`src/rtl/br_predict_param_pkg.sv`:
```
// Shared predictor types: datapath word, the BTB entry record for the default geometry, and the weak-taken helper.
// Latency: n/a (types only); backpressure: n/a.
package br_predict_param_pkg;

    typedef logic [31:0] word_t;

    localparam int BTB_TAG_W = 8;
    localparam int BTB_CTR_W = 2;

    typedef struct packed {
        logic                 valid;
        logic [BTB_TAG_W-1:0] tag;
        logic [BTB_CTR_W-1:0] ctr;
        word_t                target;
    } btb_entry_t;

    // Weakly-taken is the smallest counter value whose MSB predicts taken.
    function automatic int unsigned weakTaken(input int unsigned ctrW);
        return 32'd1 << (ctrW - 1);
    endfunction

    localparam logic [BTB_CTR_W-1:0] CTR_WEAK_TAKEN = BTB_CTR_W'(weakTaken(BTB_CTR_W));

endpackage

```
`src/rtl/br_predict_param_sat.sv`:
```
// Saturating up/down counter next-value: stops at all-ones going up and at zero going down.
// Latency: combinational; backpressure: none.
module sat_counter #(
    parameter int W = 2
) (
    input  logic [W-1:0] cur,
    input  logic         up,
    output logic [W-1:0] nxt
);

    always_comb begin
        nxt = cur;
        if (up) begin
            if (cur != '1) nxt = cur + W'(1);
        end else begin
            if (cur != '0) nxt = cur - W'(1);
        end
    end

endmodule

```
`src/rtl/br_predict_param.sv`:
```
// Tagged direct-mapped BTB with saturating direction counters; BTB_GSHARE_EN folds global history into the index.
// Latency: lookup combinational, update registered one edge; backpressure: none, every upd_valid edge is accepted.
module br_predict_param
    import br_predict_param_pkg::*;
#(
    parameter  int ENTRIES  = 16,
    parameter  int TAG_W    = 8,
    parameter  int CTR_W    = 2,
    parameter  int CTR_INIT = 1,
    parameter  int HIST_W   = 4,
    localparam int IDX_W    = $clog2(ENTRIES)
) (
    input  logic             CLK,
    input  logic             nRST,
    input  logic [31:0]      rd_pc,
    output logic             pred_hit,
    output logic             pred_taken,
    output logic [31:0]      pred_target,
    output logic [IDX_W-1:0] pred_index,
    input  logic             upd_valid,
    input  logic [31:0]      upd_pc,
    input  logic [IDX_W-1:0] upd_index,
    input  logic             upd_taken,
    input  logic [31:0]      upd_target,
    input  logic             clr
);

    typedef struct packed {
        logic             valid;
        logic [TAG_W-1:0] tag;
        logic [CTR_W-1:0] ctr;
        word_t            target;
    } entryT;

    localparam logic [CTR_W-1:0] CTR_WEAK = CTR_W'(weakTaken(CTR_W));
    localparam logic [CTR_W-1:0] CTR_RST  = CTR_W'(CTR_INIT);

    entryT btb [ENTRIES];

    logic [HIST_W-1:0] ghr;
    logic [IDX_W-1:0]  rdIdx;
    entryT             rdEntry;
    entryT             updEntry;
    logic [TAG_W-1:0]  updTag;
    logic              updHit;
    logic [CTR_W-1:0]  ctrNext;
    logic              unusedUpdPc;

    // With history disabled ghr is tied to zero, so the XOR collapses to the plain PC slice.
    assign rdIdx   = rd_pc[IDX_W+1:2] ^ IDX_W'(ghr);
    assign rdEntry = btb[rdIdx];

    assign pred_hit    = rdEntry.valid && (rdEntry.tag == rd_pc[IDX_W+2 +: TAG_W]);
    assign pred_taken  = pred_hit && rdEntry.ctr[CTR_W-1];
    assign pred_target = pred_taken ? rdEntry.target : rd_pc + 32'd4;
    assign pred_index  = rdIdx;

    assign updEntry    = btb[upd_index];
    assign updTag      = upd_pc[IDX_W+2 +: TAG_W];
    assign updHit      = updEntry.valid && (updEntry.tag == updTag);
    assign unusedUpdPc = ^upd_pc;

    sat_counter #(
        .W (CTR_W)
    ) u_sat (
        .cur (updEntry.ctr),
        .up  (upd_taken),
        .nxt (ctrNext)
    );

    always_ff @(posedge CLK or negedge nRST) begin
        if (!nRST) begin
            for (int i = 0; i < ENTRIES; i++) begin
                btb[i] <= '{valid: 1'b0, tag: '0, ctr: CTR_RST, target: '0};
            end
        end else if (clr) begin
            for (int i = 0; i < ENTRIES; i++) begin
                btb[i].valid <= 1'b0;
                btb[i].ctr   <= CTR_RST;
            end
        end else if (upd_valid) begin
            if (updHit) begin
                btb[upd_index].ctr <= ctrNext;
                if (upd_taken) btb[upd_index].target <= upd_target;
            end else if (upd_taken) begin
                // Taken miss replaces whatever occupied the slot.
                btb[upd_index] <= '{valid: 1'b1, tag: updTag, ctr: CTR_WEAK, target: upd_target};
            end
        end
    end

`ifdef BTB_GSHARE_EN
    always_ff @(posedge CLK or negedge nRST) begin
        if (!nRST) begin
            ghr <= '0;
        end else if (clr) begin
            ghr <= '0;
        end else if (upd_valid) begin
            ghr <= HIST_W'({ghr, upd_taken});
        end
    end
`else
    assign ghr = '0;
`endif

endmodule

```
`config.mk`:
```
export PLATFORM = asap7
export DESIGN_NAME = br_predict_param
export DESIGN_NICKNAME = d
export VERILOG_FILES = /design/src/rtl/br_predict_param_pkg.sv /design/src/rtl/br_predict_param_sat.sv /design/src/rtl/br_predict_param.sv
export SDC_FILE = /design/constraint.sdc
export NUM_CORES = 1
export LEC_CHECK = 0
export BUFFER_PORTS_ARGS = -buffer_cell BUFx2_ASAP7_75t_R
export CORE_MARGIN = 2
export CORE_UTILIZATION = 57
export CORNER = BC
export DETAILED_ROUTE_END_ITERATION = 6
export PLACE_DENSITY = 0.76
export SETUP_SLACK_MARGIN = 50.0
export SYNTH_ARGS = -nofsm -noshare
export SYNTH_HDL_FRONTEND = slang
export SYNTH_SLANG_ARGS = --single-unit
export TNS_END_PERCENT = 50
```
`constraint.sdc`:
```
# times in ps, capacitances in fF
create_clock -name CLK -period 520 [get_ports CLK]
set_clock_uncertainty 15 [all_clocks]
set_input_delay 104 -clock CLK [delete_from_list [all_inputs] [get_ports CLK]]
set_output_delay 104 -clock CLK [all_outputs]
set_load 1 [all_outputs]
```
==> results_dict.tcl, run 1 <==
set metrics [dict create \
    status "finished with violations" \
    violations "negative setup slack" \
    hold_class "input pin to asynchronous set/reset pin" \
    arrival_ps 413 \
    placed_cell_area_um2 614 \
    portBuffers 118 \
    finalHoldViolCount 0 \
    maxSlewHeadroom_pct 7.21 \
    syn_area_per_cell_um2 0.138 \
    die_x_um 35.9 \
    synth_cells 4208 \
    largest_register_ffs 688 \
    holdBufCountCts 0 \
    core_um2 1010 \
    start_util_pct 57.7 \
    r2r_slack_ps 137 \
    max_stage_delay_ps 78 \
    root_buffer "BUFx8" \
    rr_endpoint "btb[591]$_DFFE_PN1P_" \
    gpl.final_weighted_congestion 0.595 \
    post-route-period-util_pct 102 \
    die_h_um 35.9 \
    slew_violations 0 \
    grt_first_pass_wirelength_mm 21.6 \
    synthTopCellsByArea "DFFASRHQNx1 45%, AO21x1 14%, NOR2x1 8.1%" \
    period_minus_slack_ps 532 \
    grt_overflow_total 0 \
    fin_hold_ws_ps 17.1 \
    ys_ff_latch 688 \
    power.density_nw_per_um2 8570 \
    drt-initial-drc-count 1482 \
    place_ws_ps -18.0 \
    wl_per_cell_um 2.85 \
    nets 4955 \
    seq_area_frac_synth_pct 44.9 \
    final_common_cell "AO21x1" \
    antenna_cells 0 \
    drc_errors 0 \
    synth_top_cell_by_area "DFFASRHQNx1" \
    rsz0062_at_grt "true" \
    synth.lib_cells_used.distinct 47 \
    crit_chain "BUFx12f > BUFx12f > BUFx3 > BUFx10 > OA211x2 > OA211x2 > OA211x2 > AO21x1 > BUFx2" \
    htreeDepth 2 \
    cp_slowest_cell "OA211x2" \
    dr.pass1.iters 4 \
    synth-main-ff-cell "DFFASRHQNx1" \
    clkLatencyLatePin_ps 77 \
    cp_common_cell "OA211x2" \
    regMostFlops "btb" \
    cts_inserted_buffers 38 \
    required_ps 401 \
    tightest_slew_ps 297 \
    synth_warnings 1 \
    largestRegisters "btb: 688 flops" \
    cts_tree "built" \
    rr_worst_depth 10 \
    path_class "input pin to output port" \
    critical_path.top_delay_family "compound AO/OA/AOI/OAI gates" \
    gr-usage-all-layers_pct 13.0 \
    area_growth_pct 9.75 \
    finalPower_mw 5.47 \
    yosysTopAreaCellShare_pct 44.9 \
    io_pins 143 \
    utilization_pct 63.4 \
    post_route_cells_drive_above_1_share_pct 22.8 \
    place_hpwl_mm 9.31 \
    setup_viol 4 \
    maxCapViolCount 0 \
    worstSetupEndpointType "output port" \
    num_rows 117 \
    final_cell_area_um2 638 \
    routed_wl_mm 14.7 \
    grt_max_degree 103 \
    reg2reg_from "btb[208]$_DFFE_PN0P_" \
    final_cell_mix "898 x AO21x1, 688 x DFFASRHQNx1, 688 x TIEHIx1, 540 x NOR2x1, 279 x OA211x2" \
    vias 43200 \
    grt_pass1_vias 36500 \
    start_kind "input pin" \
    clk_pin_slew_ps 14 \
    syn-cell-area_um2 581 \
    cts_max_path_buffers 3 \
    die_area_um2 1290 \
    crit_fanout 85 \
    finalWorstSetupSlack_ps -12.1 \
    instances_no_fill 5171 \
    max_freq_mhz 1880 \
    tns_ps -17.1 \
    cellLeakagePower_nw 335 \
    place_inst 5066 \
    viasPerCell 8.35 \
    cts_sinks 688 \
    ys_async_sr_fraction_pct 100 \
    crit_buf_inv 5 \
    ant_nets 0 \
    vdd_ir_drop_max_v 0.00481 \
]
## layout make-up
class | instances | area, um^2
Clock inverter | 17 | 2.54
Inverter | 229 | 10.2
Tap cell | 293 | 8.54
Clock buffer | 51 | 13.9
Sequential cell | 688 | 261
Multi-Input combinational cell | 2900 | 280
Tie cell | 688 | 30.1
Fill cell | 5278 | 369
Timing Repair Buffer | 305 | 31.5
## power by group
part	leakage, nW	total [mW]	internal [mW]	switching (mW)
Combinational	236	1.43	0.773	0.655
Clock	15.4	1.54	0.781	0.756
Sequential	83.6	2.50	2.23	0.270
Total	335	5.47	3.79	1.68
## worst reg2reg max path, stage delays in order (launching register included)
cell and delay (ps):
DFFASRHQNx1 52, NAND2x1 8, OA211x2 29, AO21x1 21, OA211x2 24, AO221x1 25
OR5x1 35, OR4x2 52, BUFx3 36, AO21x1 57, AO221x1 20
## layer usage
metal	share of wire (%)	track usage (%)	routed length, um
M2	32	31.2	4650
M7	0	0	0
M5	2.9	2.57	434
M3	49	26.6	7200
M6	0.24	0.228	36
M4	16	3.20	2400
## Yosys cell counts, drive strengths merged (15+ instances only)
cell type	count
AOI21	41
XOR2	16
OA21	106
NOR2	541
INV	229
AO31	16
AND3	183
AO221	25
AO21	899
AO32	25
AND4	15
DFFASRHQN	688
AND2	252
OAI21	140
BUF	390
XNOR2	22
OA211	279
OR3	47
NAND2	254
## logic make-up after synthesis
| kind of cell | synth area share [%] |
|---|---|
| and+or+nand+nor | 20.2 |
| adders and majority gates | 0.0452 |
| buffers and inverters | 7.03 |
| DFF | 44.9 |
| AOI/OAI and AO/OA | 26.8 |
| xor gates and xnor gates | 1.05 |
| other | 0.00753 |
## what timing repair did
item	4_1_cts	5_1_grt
setup endpoints to repair	34	34
pin swaps	10	39
setup buffers	10	11
gates resized for setup	40	63
cloned	8	8
## how the worst max path moves through the flow
stage / startpoint / endpoint / slack (ps) / depth (start not counted)
after floorplan: rd_pc[2] / pred_target[31] / 46 / 10
after global placement: rd_pc[3] / pred_target[31] / -20 / 14
after detailed placement: rd_pc[3] / pred_target[31] / -18 / 14
after CTS: rd_pc[3] / pred_target[31] / 9 / 12
after global routing: rd_pc[3] / pred_target[12] / -4 / 13
final: rd_pc[3] / pred_target[18] / -12 / 9
Note: power is estimated with default switching activity, not from simulation.
==> run 2, diff against run 1 <==
--- a/config.mk
+++ b/config.mk
@@ -14,5 +14,7 @@
 export SETUP_SLACK_MARGIN = 50.0
 export SYNTH_ARGS = -nofsm -noshare
 export SYNTH_HDL_FRONTEND = slang
+export SYNTH_HIERARCHICAL = 1
+export SYNTH_MINIMUM_KEEP_SIZE = 0
 export SYNTH_SLANG_ARGS = --single-unit
 export TNS_END_PERCENT = 50
==> results_dict.tcl, run 2 <==
set metrics [dict create \
    status "complete, no violations" \
    p_clk_share_pct 29.5 \
    grt_pass1_vias 38500 \
    num_rows 119 \
    drc_errors 0 \
    start_kind "input pin" \
    syn-cell-area_um2 595 \
    reg2reg_from "btb[39]$_DFFE_PN0P_" \
    grt_overflow_total 0 \
    place_ws_ps -13.4 \
    vias 46100 \
    cellLeakagePower_nw 348 \
    start_util_pct 57.4 \
    yosysMostFrequentCell "AO21x1" \
    ys_ff_latch 688 \
    largest_register_ffs 688 \
    wl_m2_mm 4.94 \
    power.density_nw_per_um2 7860 \
    power.switching_mw 1.64 \
    post_route_cells_drive_above_1_share_pct 26.0 \
    antenna_cells 0 \
    vdd_ir_drop_max_v 0.00516 \
    wl_m3_mm 7.89 \
    finalHoldViolCount 0 \
    synth-main-ff-cell "DFFASRHQNx1" \
    final_common_cell "AO21x1" \
    synth_warnings 33 \
    synthTopCellsByArea "DFFASRHQNx1 44%, OA211x2 11%, AO21x1 10%" \
    rsz0062_at_grt "true" \
    max_stage_delay_ps 57 \
    gr-usage-all-layers_pct 14.2 \
    largestRegisters "btb: 688 flops" \
    tns_ps 0 \
    synth_top_cell_by_area "DFFASRHQNx1" \
    post-route-period-util_pct 99.4 \
    max_freq_mhz 1940 \
    wl_m4_mm 2.97 \
    dr.pass1.iters 6 \
    seq_power_share_pct 44.5 \
    slew_violations 0 \
    required_ps 401 \
    cts_inserted_buffers 38 \
    finalWorstSetupSlack_ps 3.32 \
    crit_chain "BUFx12f > BUFx6f > BUFx24 > OA211x2 > OR3x1 > OA211x2 > OR3x1 > OA21x2 > BUFx2" \
    clk_pin_slew_ps 12 \
    syn_area_per_cell_um2 0.137 \
    setup_viol 0 \
    nets 5089 \
    ant_nets 0 \
    drt-initial-drc-count 1643 \
    viasPerCell 8.67 \
    tightest_slew_ps 258 \
    io_pins 143 \
    cts_tree "built" \
    synth_cells 4353 \
    maxSlewHeadroom_pct 19.3 \
    clkLatencyLatePin_ps 80 \
    place_hpwl_mm 10.0 \
    fill_cells 5375 \
    maxCapViolCount 0 \
    hold_class "input pin to asynchronous set/reset pin" \
    htreeDepth 2 \
    arrival_ps 398 \
    ys_async_sr_fraction_pct 100 \
    area_growth_pct 9.70 \
    sw_frac_of_total_pct 31.9 \
    worstSetupEndpointType "output port" \
    yosysTopAreaCellShare_pct 43.9 \
    routed_wl_mm 16.2 \
    core_um2 1040 \
    wl_per_cell_um 3.05 \
    regMostFlops "btb" \
    multi_input_area_um2 289 \
    synth.lib_cells_used.distinct 37 \
    p_comb_share_pct 26.0 \
    seq_area_um2 261 \
    crit_fanout 179 \
    cp_slowest_cell "OA211x2" \
    holdBufCountCts 0 \
    grt_first_pass_wirelength_mm 23.6 \
    die_area_um2 1320 \
    path_class "input pin to output port" \
    die_h_um 36.3 \
    period_minus_slack_ps 517 \
    p_int_mw 3.49 \
    root_buffer "BUFx8" \
    cts_max_path_buffers 3 \
    yosys-top-cells-count "702 x AO21x1, 688 x DFFASRHQNx1, 551 x OA211x2" \
    cts_sinks 688 \
    portBuffers 118 \
    seq_area_frac_synth_pct 43.9 \
    final_cell_mix "702 x AO21x1, 688 x DFFASRHQNx1, 688 x TIEHIx1, 551 x OA211x2, 386 x NAND2x1" \
    die_x_um 36.3 \
    gpl.final_weighted_congestion 0.610 \
    startpoint "rd_pc[2]" \
    grt_max_degree 180 \
]
==> run 2: changes by cell type after synthesis, moves of 57 or more <==
cell / change
NAND2x1: +150
NOR2x1: -174
AO21x1: -197
INVx1: +107
OAI21x1: -57
OA211x2: +272
OR3x1: +98
AND2x2: -69
==> run 2: power by group through the flow <==
stage | registers (mW) | clock network, mW | logic (mW)
after global placement | 2.31 | 0 | 1.28
after CTS | 2.28 | 1.51 | 1.31
after floorplan | 2.29 | 0 | 1.11
final | 2.28 | 1.52 | 1.33
after detailed placement | 2.32 | 0 | 1.29
after global routing | 2.29 | 1.57 | 1.38
==> run 2: metal layers <==
layer  GRT usage [%]  vias up  part of all wire, %
M2              34.3    25500                   30
M3              28.8     4726                   49
M6                 0        2                 0.14
M4              4.55      315                   18
M1                 -    15600                    -
M7                 0        -                0.012
M5              2.16       15                  2.4
==> run 2: layout make-up <==
cell class	instances	share of cell area (%)
Clock buffer	55	2.13
Inverter	335	2.28
Clock inverter	15	0.299
Multi-Input combinational cell	2910	44.2
Timing Repair Buffer	323	5.13
Tie cell	688	4.61
Tap cell	298	1.33
Sequential cell	688	40.0
==> run 2: critical path, delay by kind of cell <==
kind                   cells  cell delay [ps]
and+or+nand+nor            2               42
AOI/OAI and AO/OA          3              100
buffers and inverters      4               72
==> run 2: per-stage QoR <==
step | hold WS [ps] | total power [mW] | util, % | instances | instance area (um^2)
4_1_cts | 13.9 | 5.10 | 62.9 | 5307 | 652
3_5_place_dp | 29.8 | 3.61 | 60.9 | 5211 | 631
3_3_place_gp | 29.4 | 3.59 | 60.9 | 5211 | 631
2_1_floorplan | 28.3 | 3.40 | - | 5040 | 626
6_report | 19.1 | 5.13 | 63.0 | 5312 | 652
5_1_grt | 13.5 | 5.25 | 63.0 | 5312 | 652
==> run 2: what timing repair did <==
item / in CTS / in global routing
pin swaps: 18 / 34
setup buffers: 15 / 4
setup endpoints to repair: 34 / 33
gates cloned: 11 / 1
resized for setup: 63 / 11
endpoints found under the hold margin: 0 / 0
==> run 2: kinds of logic after synthesis <==
kind of cell / synth area share (%)
flip-flops: 43.9
AND/OR/NAND/NOR: 19.8
XOR/XNOR: 1.05
adder cells (fa/ha/maj): 0.0441
AO/OA/AOI/OAI: 27.4
buffers and inverters: 7.81
other: 0.00735
==> run 2: worst paths after layout <==
path                                              to  slack (ps)  depth (start not counted)
min in group CLK                btb[124]$_DFFE_PN0P_          30                          1
worst min register to register  btb[124]$_DFFE_PN0P_          30                          1
max in group asynchronous       btb[161]$_DFFE_PN1P_         322                          2
worst min-delay path            btb[648]$_DFFE_PN0P_          19                          1
worst max-delay path                 pred_target[13]           3                          9
worst max register to register  btb[642]$_DFFE_PN0P_         127                         11
